--- config.mk ---
export PLATFORM = asap7
export DESIGN_NAME = sigma_delta_front
export DESIGN_NICKNAME = d
export VERILOG_FILES = /design/src/rtl/sigma_delta_front.sv
export SDC_FILE = /design/constraint.sdc
export NUM_CORES = 1
export LEC_CHECK = 0
export ABC_CLOCK_PERIOD_IN_PS = 260
export BUFFER_PORTS_ARGS = -buffer_cell BUFx2_ASAP7_75t_R
export CAP_MARGIN = 0
export CORE_ASPECT_RATIO = 0.7
export CORE_MARGIN = 1
export CORE_UTILIZATION = 33
export CORNER = BC
export CTS_BUF_LIST = BUFx4_ASAP7_75t_R
export DETAILED_ROUTE_END_ITERATION = 12
export HOLD_SLACK_MARGIN = 5.0
export PLACE_DENSITY = 0.51
export SETUP_SLACK_MARGIN = 2.0
export SLEW_MARGIN = 5
export SYNTH_ARGS = -nofsm -noshare
export SYNTH_HDL_FRONTEND = slang
export SYNTH_SLANG_ARGS = --single-unit
--- constraint.sdc ---
# times in ps, capacitances in fF
create_clock -name clk -period 260 [get_ports clk]
set_clock_uncertainty 15 [all_clocks]
set_input_delay 65 -clock clk [delete_from_list [all_inputs] [get_ports clk]]
set_output_delay 65 -clock clk [all_outputs]
set_load 3 [all_outputs]
--- src/rtl/sigma_delta_front.sv ---
// Digital front end of the RC sigma-delta ADC.
// Synchronises the comparator, returns the 1-bit feedback to the RC integrator,
// and counts comparator ones over windows of 2^ADC_WIDTH enabled clocks.
// Each completed window's count is presented on raw_data_out with a one-cycle
// sample strobe for the downstream box averager.
module sigma_delta_front #(
    parameter int ADC_WIDTH = 8
) (
    input  logic                 clk,
    input  logic                 rst,
    input  logic                 enable,
    input  logic                 analog_cmp,
    output logic                 analog_out,
    output logic [ADC_WIDTH-1:0] raw_data_out,
    output logic                 sample,
    output logic                 clip
);

    // A full window of ones reaches 2^ADC_WIDTH, one more than raw_data_out can show.
    localparam logic [ADC_WIDTH:0]   FULL_COUNT = {1'b1, {ADC_WIDTH{1'b0}}};
    localparam logic [ADC_WIDTH-1:0] MAX_CODE   = {ADC_WIDTH{1'b1}};

    logic                 cmpS1_q;
    logic                 cmpS2_q;
    logic                 analogOut_q;
    logic [ADC_WIDTH-1:0] wcnt_q;
    logic [ADC_WIDTH-1:0] wcnt_d;
    logic [ADC_WIDTH:0]   acc_q;
    logic [ADC_WIDTH:0]   acc_d;
    logic [ADC_WIDTH:0]   total;
    logic                 terminal;
    logic [ADC_WIDTH-1:0] rawData_q;
    logic [ADC_WIDTH-1:0] rawData_d;
    logic                 sample_q;
    logic                 sample_d;
    logic                 clip_q;
    logic                 clip_d;

    // Two-flop synchroniser; the feedback bit is taken from the first stage so it
    // lines up with the second stage, two clocks after the raw comparator.
    always_ff @(posedge clk or posedge rst) begin
        if (rst) begin
            cmpS1_q     <= 1'b0;
            cmpS2_q     <= 1'b0;
            analogOut_q <= 1'b0;
        end else begin
            cmpS1_q     <= analog_cmp;
            cmpS2_q     <= cmpS1_q;
            analogOut_q <= cmpS1_q;
        end
    end

    // Window sequencing: the terminal edge folds its own bit into the result and
    // restarts the accumulator at zero, so no bit is lost or counted twice.
    // Dropping enable discards the partial window and holds the last result.
    always_comb begin
        total     = acc_q + {{ADC_WIDTH{1'b0}}, cmpS2_q};
        terminal  = (wcnt_q == MAX_CODE);
        wcnt_d    = '0;
        acc_d     = '0;
        rawData_d = rawData_q;
        clip_d    = clip_q;
        sample_d  = 1'b0;
        if (enable) begin
            wcnt_d = wcnt_q + 1'b1;
            if (terminal) begin
                acc_d    = '0;
                sample_d = 1'b1;
                if (total == FULL_COUNT) begin
                    rawData_d = MAX_CODE;
                    clip_d    = 1'b1;
                end else begin
                    rawData_d = total[ADC_WIDTH-1:0];
                    clip_d    = 1'b0;
                end
            end else begin
                acc_d = total;
            end
        end
    end

    // Window counter, accumulator and registered result outputs.
    always_ff @(posedge clk or posedge rst) begin
        if (rst) begin
            wcnt_q    <= '0;
            acc_q     <= '0;
            rawData_q <= '0;
            sample_q  <= 1'b0;
            clip_q    <= 1'b0;
        end else begin
            wcnt_q    <= wcnt_d;
            acc_q     <= acc_d;
            rawData_q <= rawData_d;
            sample_q  <= sample_d;
            clip_q    <= clip_d;
        end
    end

    assign analog_out   = analogOut_q;
    assign raw_data_out = rawData_q;
    assign sample       = sample_q;
    assign clip         = clip_q;

endmodule
# --- Yosys cells after proc, flatten, opt, wreduce, memory -nomap -nowiden ---
# Cells that the tools add are included.
word_totals:
  ff_bits: 29
  latchBits: 0
  mem_bits_rw: 0
  rom_bits: 0
  input_bits: 4
  out_inout_bits: 11
  wordCells: 19
  memories: 0
classes:
  add_sub_neg: 2
  multipliers: 0
  div_mod_pow: 0
  order_cmp: 0
  n_eq_ne: 2
  shifts: 0
  n_mux: 7
  bitwise_logic: 0
  reduce_logical: 1
op_table:
  columns: ["cell", "n"]
  rows:
  - ["2-to-1 mux 9 bit", 2]
  - ["2-to-1 mux 8 bit", 2]
  - ["adder 9 x 1 -> 9 bit", 1]
  - ["== test 9 bit (second input constant)", 1]
  - ["adder 8 x 1 -> 8 bit (second input constant)", 1]
  - ["== test 8 bit (second input constant)", 1]
  - ["2-to-1 mux 1 bit", 3]
  - ["AND reduction 2 bit", 1]

# --- Depth between registers and ports, before layout ---
# Gate-level depths: netlist (run 1).
depth:
  depth_word: 3
  ltp_mapped: 7
  mapped_depth_nobuf: 5

# --- Worst setup path before layout (run 1) ---
# Ideal clock, no wire load.
synth_timing:
  path_kind: "register to register"
  startpoint: "register acc_q[0]"
  endpoint: "register rawData_q[0], in the netlist raw_data_out[0]"
  setup_ps: 14.7
  arrival_time_ps: 198.1
  required_time_ps: 230.3
  slack_ps: 32.2
  stages_incl_launch_ff: 7
  path_buffers: 1
  period_less_slack_ps: 227.8
  cell_sequence: "DFFASRHQNx1 -> OR5x1 -> BUFx3 -> OR3x1 -> XNOR2x2 -> AND3x2 -> OA21x2"
synth_between:
  elab_chain_len: 3
synth_lines:
  columns: ["item", "line_no", "source"]
  rows:
  - ["start: declaration", "28", "logic [ADC_WIDTH:0] acc_q;"]
  - ["start signal: assignment", "86", "acc_q <= '0;"]
  - ["start signal: assignment", "92", "acc_q <= acc_d;"]
  - ["adder 9 x 1 -> 9 bit (*)", "57", "total = acc_q + {{ADC_WIDTH{1'b0}}, cmpS2_q};"]
  - ["== test 9 bit", "69", "if (total == FULL_COUNT) begin"]
  - ["2-to-1 mux 8 bit (*)", "69", null]
  - ["end signal: assignment", "93", "rawData_q <= rawData_d;"]
  - ["end: declaration", "32", "logic [ADC_WIDTH-1:0] rawData_q;"]
# Mark *: on every way between the ends. The rest lies on a longest branch, timed or not.
# A chain may end at the register's enable or synchronous reset.

# --- Worst setup path after layout (run 1) ---
layout_timing:
  startpoint: "register wcnt_q[0]"
  endpoint: "register rawData_q[1], in the netlist raw_data_out[1]"
layout_between:
  elab_chain_len: 2
layout_lines:
  columns: ["item", "line_no", "source"]
  rows:
  - ["start: declaration", "26", "logic [ADC_WIDTH-1:0] wcnt_q;"]
  - ["start signal: assignment", "91", "wcnt_q <= wcnt_d;"]
  - ["== test 8 bit", "58", "terminal = (wcnt_q == MAX_CODE);"]
  - ["AND reduction 2 bit (no source line)", null, null]
# No other way between the ends.

==> impl_metrics.toml, run 1 <==
[status]
run_status = "finished, final reports clean"

[worst_setup_path]
crit_path_end_kind = "register"
crit_chain = "OR5x1 > OR3x2 > OR3x1 > BUFx3 > NAND2x1 > OA21x2"
rr_startpoint = "wcnt_q[0]"
path_delay_family = "simple AND/OR/NAND/NOR gates"
r2r_slack_ps = 24
arrival_ps = 248
cp_max_fo = 18
required_ps = 272
path_class = "register to register"
reg2reg_depth = 6
slowest_stage = "DFFASRHQNx1"
critPathMaxStageDelay_ps = 55
r2r_end = "raw_data_out[1]"
cp-start-kind = "register"
crit_buf_inv = 1

[floorplanning]
num_rows = 24
die_area_um2 = 101
design.core.area_um2 = 61.9
io_pins = 15
die_h_um = 8.73
start_util = 0.345
fp.dieW_um = 11.6

[finish]
antenna_cells = 0
area_delta_synth_final_pct = 18.0
final-instance-count-excl-fill = 234
nNetsFinal = 189
layout-drive-gt1-share = 0.366

[timing]
min_period_ps = 236
slew_viol_final = 0
worstMarginPinSlew_ps = 65.9
slew_headroom = 0.794
final_hold_viol_count = 0
fmax_mhz = 4230
setup-tns-final_ps = 0
rsz0062_at_grt = "false"
period_share = 0.909
setup_viol = 0

[yosys]
synth_compound_area_frac = 0.0942
synth_most_common_cell = "DFFASRHQNx1"
synth_fa_ha_area_frac = 0
synth_comb_area_leader = "simple AND/OR/NAND/NOR gates"
synth_cell_type_count = 28
yosys.area.top_type = "DFFASRHQNx1"
synth_xor_area_frac = 0.0601
yosysSeqAreaShare = 0.515
synth-main-ff-cell = "DFFASRHQNx1"
synth-async-reset-ratio = 1.00
synth_area_leaders = "DFFASRHQNx1, NAND2x1, OA21x2"
synth_common_cells = "DFFASRHQNx1, INVx1, NAND2x1, OA21x2, AND2x2"
yosys_warnings = 1
syn-mean-instance-area_um2 = 0.154
yosys.area_share.simple = 0.257
synth-seq-cells = 29
syn_area_um2 = 21.4
syn-instance-count = 139
synth_top_area_frac = 0.515

[power_and_ir_drop]
p_int_uw = 182
seqPwrFrac = 0.464
pwr-share-comb = 0.125
clkPwrFrac = 0.411
sw_frac_of_total = 0.318
power.density_nw_per_um2 = 10600
p_leak_uw = 0.0117
ir_drop_mv = 2.06
power.switching_uw = 84.7

[run]
timing.max_cap.violations = 0

[placed_design]
dp_cells = 226
hpwl_um = 251
portBuffers = 14
gp_congestion = 0.504

[grt]
grt_pass1_wl_um = 559
grt_pass1_vias = 1170
grt_overflow = 0
globalRouteTotalUtil = 0.0446
grt_max_degree = 20

[min_path]
min_to = "cmpS1_q"
hold_depth = 1
worst_hold_path_type = "primary input to register"
hp-start = "analog_cmp"

[drt]
drt_wl_total_um = 338
via_per_inst = 5.33
drt_first_pass_iters = 2
wl_m2_um = 152
remaining_drc_errors = 0
final_antenna_net_count = 0
vias = 1248
drt_iter0_markers = 16
avgRoutedWirePerCell_um = 1.44
wl_m3_um = 148
m4_length_um = 29

[cts]
root_buffer = "BUFx4"
holdBufCountCts = 0
tritoncts = "built"
cts_sinks = 29
cts_buffers = 5
path_clk_slew_ps = 14
h-tree-depth = 2
cts_setup_buffers = 0
cts_resized = 0
clk_latency_ps = 40
cts_buffer_depth = 2
-- metrics by stage --
stage           util  setup slack [ps]  hold WS [ps]  total power (uW)  instance area [um^2]
5_1_grt        0.407              16.4          6.95               277                  25.2
4_1_cts        0.407              24.2          8.25               270                  25.2
3_3_place_gp   0.396              31.8          16.6               160                  24.5
3_5_place_dp   0.396              27.0          16.8               160                  24.5
2_1_floorplan      -              32.2          15.8               153                  22.6
6_report       0.407              23.8          8.74               266                  25.2
-- routing by layer --
layer / GRT usage / share of wire / vias to the layer above
M4: 0.0236 / 0.086 / 10
M1: - / - / 506
M7: 0 / 0 / -
M5: 0.0149 / 0.021 / 0
M6: 0 / 0 / 0
M2: 0.103 / 0.45 / 686
M3: 0.0787 / 0.44 / 46
-- registers in the layout (all words and copies together), names as in the netlist --
name,cells
sample,1
cmpS1_q,1
wcnt_q,8
raw_data_out,8
acc_q,9
analog_out,1
clip,1
-- kinds of logic after synthesis --
family	count (synthesis)
AND/OR/NAND/NOR	58
other	1
AO/OA/AOI/OAI	19
XOR/XNOR	8
flip-flops	29
buffers and inverters	24
-- cells in the final DEF, fill, tap and decap left out, types with 2 or more instances in the layout --
| master | synthesis | final |
|---|---|---|
| OR2x4 | 2 | 2 |
| AND3x1 | 8 | 8 |
| XOR2x2 | 4 | 4 |
| NAND2x1 | 14 | 14 |
| BUFx4 | 0 | 5 |
| BUFx2 | 2 | 14 |
| AO21x1 | 2 | 2 |
| TIEHIx1 | 1 | 29 |
| OAI21x1 | 3 | 3 |
| OR3x1 | 6 | 6 |
| OR2x2 | 7 | 7 |
| XNOR2x2 | 4 | 4 |
| INVx2 | 0 | 3 |
| OR5x1 | 2 | 2 |
| INVx1 | 18 | 18 |
| BUFx3 | 1 | 3 |
| DFFASRHQNx1 | 29 | 29 |
| OA21x2 | 12 | 12 |
| NOR3x1 | 3 | 3 |
| AND2x2 | 11 | 11 |
-- layout make-up --
class / instances / area (um^2)
flip-flops and latches: 29 / 11.0
well taps: 48 / 1.40
multi-input cells: 85 / 8.78
fillers: 326 / 36.7
tie cells: 29 / 1.27
clock buffers: 5 / 0.510
inverters: 18 / 0.787
clock inverters: 3 / 0.175
repair buffers: 17 / 1.28
-- worst reg2reg max path, stage delays in order (launching register included) --
cell and delay (ps):
DFFASRHQNx1 55, OR5x1 42, OR3x2 31, OR3x1 22, BUFx3 25, NAND2x1 17, OA21x2 17
-- power groups by stage --
stage	registers [uW]	logic, uW	clock network [uW]
global placement	126	33.3	0
floorplan	125	28.1	0
global route	124	35.4	117
CTS	124	33.7	112
detailed placement	126	33.6	0
finish	124	33.3	109
-- worst max path at each step --
stage,endpoint,cells after the start,startpoint
2_1_floorplan,raw_data_out[0],6,acc_q[0]
3_3_place_gp,raw_data_out[4],6,wcnt_q[0]
3_5_place_dp,raw_data_out[1],6,wcnt_q[0]
4_1_cts,raw_data_out[1],6,wcnt_q[0]
5_1_grt,clip,6,wcnt_q[0]
6_report,raw_data_out[1],6,wcnt_q[0]
No activity file was read; power rests on OpenSTA's default activity.
==> inputs of run 2 (changes only) <==
--- a/config.mk
+++ b/config.mk
@@ -15,7 +15,7 @@
 export CTS_BUF_LIST = BUFx4_ASAP7_75t_R
 export DETAILED_ROUTE_END_ITERATION = 12
 export HOLD_SLACK_MARGIN = 5.0
-export PLACE_DENSITY = 0.51
+export PLACE_DENSITY = 0.49
 export SETUP_SLACK_MARGIN = 2.0
 export SLEW_MARGIN = 5
 export SYNTH_ARGS = -nofsm -noshare
==> impl_metrics.toml, run 2 (synthesized netlist as in run 1, its figures left out) <==
[worst_setup_path]
cp-start-kind = "register"
r2r_slack_ps = 25
cp_max_fo = 18
arrival_ps = 247
crit_path_end_kind = "register"
path_class = "register to register"
required_ps = 272

[finish]
largest_register_ff_count = 9
antenna_cells = 0
final_cell_mix = "DFFASRHQNx1, TIEHIx1, INVx1"
final-instance-count-excl-fill = 235
nNetsFinal = 190
layout-drive-gt1-share = 0.369
num-fill-cells = 314
area_delta_synth_final_pct = 18.4
regMostFlops = "acc_q"

[grt]
grt_max_degree = 26
grt_overflow = 0
globalRouteTotalUtil = 0.0459
grt_pass1_wl_um = 581
grt_pass1_vias = 1180

[placed_design]
hpwl_um = 254
dp_cells = 227
portBuffers = 14
gp_congestion = 0.503

[cts]
clk_latency_ps = 40
tritoncts = "built"
h-tree-depth = 2
path_clk_slew_ps = 15
cts_setup_buffers = 0
cts_resized = 0
cts_sinks = 29
cts_buffer_depth = 2
root_buffer = "BUFx4"
holdBufCountCts = 0
cts_buffers = 5

[drt]
remaining_drc_errors = 0
drt_iter0_markers = 28
via_per_inst = 5.39
avgRoutedWirePerCell_um = 1.45
drt_first_pass_iters = 4
drt_wl_total_um = 341
final_antenna_net_count = 0
vias = 1267

[floorplanning]
die_area_um2 = 101
start_util = 0.345
io_pins = 15
design.core.area_um2 = 61.9
fp.dieW_um = 11.6
num_rows = 24
die_h_um = 8.73

[power_and_ir_drop]
power.density_nw_per_um2 = 10600
ir_drop_mv = 2.53
p_leak_uw = 0.0118

[timing]
final_hold_viol_count = 0
rsz0062_at_grt = "false"
setup_viol = 0
min_period_ps = 235
slew_headroom = 0.820
slew_viol_final = 0
worstMarginPinSlew_ps = 57.6
period_share = 0.905
fmax_mhz = 4250
setup-tns-final_ps = 0

[status]
run_status = "finished, final reports clean"

[min_path]
worst_hold_path_type = "primary input to register"

[run]
timing.max_cap.violations = 0
==> run 2: changes by cell type in the layout (fill, tap and decap cells not counted), sizes merged <==
| cell | previous run | this run |
|---|---|---|
| BUF | 22 | 23 |
==> run 2: layout make-up <==
| cell class | instances | area (um^2) | share of cell area |
|---|---|---|---|
| tie | 29 | 1.27 | 0.0502 |
| inverter | 18 | 0.787 | 0.0311 |
| sequential | 29 | 11.0 | 0.435 |
| tap | 48 | 1.40 | 0.0554 |
| timing repair buffer | 18 | 1.37 | 0.0542 |
| clock inverter | 3 | 0.175 | 0.00692 |
| clock buffer | 5 | 0.510 | 0.0202 |
| multi-input combinational | 85 | 8.78 | 0.347 |
==> run 2: metrics by stage <==
step / utilization / setup WS (ps) / total power [uW] / hold slack, ps / area [um^2]
CTS: 0.408 / 25.6 / 270 / 7.78 / 25.3
global route: 0.408 / 18.4 / 279 / 6.10 / 25.3
detailed placement: 0.397 / 28.3 / 161 / 17.7 / 24.6
floorplan: - / 32.2 / 153 / 15.8 / 22.6
finish: 0.408 / 24.7 / 268 / 8.58 / 25.3
global placement: 0.397 / 33.7 / 160 / 16.7 / 24.6
==> run 2: final timing paths <==
| kind | from | end | depth (start not counted) |
|---|---|---|---|
| min in group asynchronous | rst | sample | 2 |
| max in group asynchronous | rst | raw_data_out[3] | 3 |
| hold reg to reg | cmpS1_q | analog_out | 1 |
| hold / removal | analog_cmp | cmpS1_q | 1 |
| setup reg to reg | wcnt_q[1] | raw_data_out[4] | 6 |
| setup / recovery | wcnt_q[1] | raw_data_out[4] | 6 |
==> run 2: worst max-delay path: stages, from the launching register on <==
cell         delay (ps)
DFFASRHQNx1          52
OR5x1                43
OR3x2                31
OR3x1                22
BUFx3                25
NAND2x1              13
OA21x2               17
==> run 2: where the power goes <==
group	internal [uW]	switching, uW
logic	15.5	18.9
registers	117	6.34
clock network	49.6	60.6
==> run 2: routing by layer <==
layer	track usage	wire, um	vias to the layer above	share of wire
M7	0	0	-	0
M6	0	0	0	0
M5	0.0158	7	0	0.021
M4	0.0224	22	9	0.065
M3	0.0729	139	40	0.41
M2	0.117	171	710	0.50
M1	-	-	508	-
==> inputs of run 3 (changes only) <==
--- a/config.mk
+++ b/config.mk
@@ -5,6 +5,7 @@
 export SDC_FILE = /design/constraint.sdc
 export NUM_CORES = 1
 export LEC_CHECK = 0
+export ABC_AREA = 1
 export ABC_CLOCK_PERIOD_IN_PS = 260
 export BUFFER_PORTS_ARGS = -buffer_cell BUFx2_ASAP7_75t_R
 export CAP_MARGIN = 0
==> impl_metrics.toml, run 3 <==
[timing]
worstMarginPinSlew_ps = 88.9
slew_viol_final = 0
setup_viol = 0
rsz0062_at_grt = "false"
setup-tns-final_ps = 0
period_share = 0.908
min_period_ps = 236
hold_ws_ps = 8.68
final_hold_viol_count = 0
fmax_mhz = 4240
slew_headroom = 0.722
setup_slack_ps = 24.0

[yosys]
synth_common_cells = "DFFASRHQNx1, INVx1, NOR2x1, NAND2x1, AOI21x1"
synth_area_leaders = "DFFASRHQNx1, NOR2x1, NAND2x1"
syn-instance-count = 145
synth_most_common_cell = "DFFASRHQNx1"
synth_cell_type_count = 20
yosys_warnings = 1
syn_area_um2 = 21.3
yosys.area.top_type = "DFFASRHQNx1"
synth-seq-cells = 29
synth-async-reset-ratio = 1.00
yosysSeqAreaShare = 0.515
synth-main-ff-cell = "DFFASRHQNx1"
synth_top_area_frac = 0.515
syn-mean-instance-area_um2 = 0.147

[cts]
clk_latency_ps = 39
cts_resized = 0
holdBufCountCts = 0
cts_sinks = 29
root_buffer = "BUFx4"
cts_buffers = 5
cts_buffer_depth = 2
path_clk_slew_ps = 14
tritoncts = "built"
cts_setup_buffers = 0
h-tree-depth = 2

[worst_setup_path]
r2r_slack_ps = 24
r2r_end = "raw_data_out[7]"
crit_chain = "NOR2x2 > NAND2x2 > NOR3x1 > XOR2x2 > NOR2x1 > AOI21x1 > AOI21x1"
required_ps = 278
path_delay_family = "simple AND/OR/NAND/NOR gates"
crit_path_end_kind = "register"
cp_max_fo = 9
rr_startpoint = "analog_out"
path_class = "register to register"
slowest_stage = "DFFASRHQNx1"
arrival_ps = 254
crit_buf_inv = 0
cp_common_cell = "AOI21x1"
cp-start-kind = "register"
reg2reg_depth = 7
critPathMaxStageDelay_ps = 57

[status]
run_status = "finished, final reports clean"

[drt]
vias = 1243
wl_m2_um = 152
wl_m3_um = 144
remaining_drc_errors = 0
avgRoutedWirePerCell_um = 1.34
final_antenna_net_count = 0
drt_wl_total_um = 324
via_per_inst = 5.16
m4_length_um = 20
drt_first_pass_iters = 3
drt_iter0_markers = 9

[run]
timing.max_cap.violations = 0

[floorplanning]
start_util = 0.344
io_pins = 15
fp.dieW_um = 11.6
num_rows = 24
die_area_um2 = 101
design.core.area_um2 = 61.9
die_h_um = 8.73

[finish]
multi_input_area_um2 = 9.00
largest_register_ff_count = 9
layout-drive-gt1-share = 0.254
regArea_um2 = 11.0
regMostFlops = "acc_q"
nNetsFinal = 197
antenna_cells = 0
area_delta_synth_final_pct = 20.0
final-instance-count-excl-fill = 241
final_cell_mix = "DFFASRHQNx1, TIEHIx1, INVx1"
num-fill-cells = 331

[min_path]
worst_hold_path_type = "primary input to register"
hold_depth = 1
min_to = "cmpS1_q"
hp-start = "analog_cmp"

[placed_design]
hpwl_um = 248
dp_slack_ps = 25.2
gp_congestion = 0.521
dp_cells = 234
portBuffers = 14

[grt]
grt_pass1_vias = 1218
grt_pass1_wl_um = 557
grt_overflow = 0
grt_max_degree = 30
globalRouteTotalUtil = 0.0433

[power_and_ir_drop]
ir_drop_mv = 2.86
total_power_uw = 259
p_leak_uw = 0.0125
power.density_nw_per_um2 = 10100
run 3: changes by cell type after synthesis, moves of 3 or more:
cell,delta
NOR2x1,+21
AOI21x1,+11
OA21x2,-11
OR3x1,-6
INVx1,+5
NAND2x2,+3
NOR2x2,+3
OAI21x1,+3
XOR2x2,-3
run 3: routing by layer:
layer	GRT usage	share of wire
M2	0.104	0.47
M3	0.0747	0.44
M4	0.0212	0.062
M5	0.0133	0.019
M6	0	0
M7	0	0
run 3: worst max-delay path by stage:
stage | startpoint | end | slack [ps] | cells past startpoint
after global placement | analog_out | raw_data_out[7] | 28 | 7
after floorplan | analog_out | raw_data_out[0] | 39 | 7
final | analog_out | raw_data_out[7] | 24 | 7
after global routing | analog_out | raw_data_out[7] | 15 | 7
after detailed placement | analog_out | raw_data_out[1] | 25 | 7
after CTS | analog_out | raw_data_out[4] | 23 | 7
run 3: logic make-up (layout without fill, tap and decap cells):
kind of cell,Yosys count,after routing,synth area share
and+or+nand+nor,67,67,0.301
other,1,29,0.00205
buffers and inverters,27,47,0.0608
xor gates and xnor gates,3,3,0.0226
AOI/OAI and AO/OA,18,18,0.0977
DFF,29,29,0.515
run 3: power by group:
part | total (uW) | internal (uW) | switching (uW)
registers | 121 | 118 | 3.88
clock network | 111 | 56.2 | 54.8
logic | 26.8 | 8.07 | 18.7
total | 259 | 182 | 77.4
run 3: layout make-up:
cell class	count	share of cell area
flip-flops and latches	29	0.430
multi-input cells	88	0.352
well taps	48	0.0547
tie cells	29	0.0496
repair buffers	16	0.0467
inverters	24	0.0416
clock buffers	6	0.0239
clock inverters	1	0.00228
run 3: metrics by stage:
stage / util / cell area (um^2)
after floorplan: - / 22.6
after global placement: 0.402 / 24.9
after detailed placement: 0.402 / 24.9
after CTS: 0.413 / 25.6
after global routing: 0.413 / 25.6
final: 0.413 / 25.6
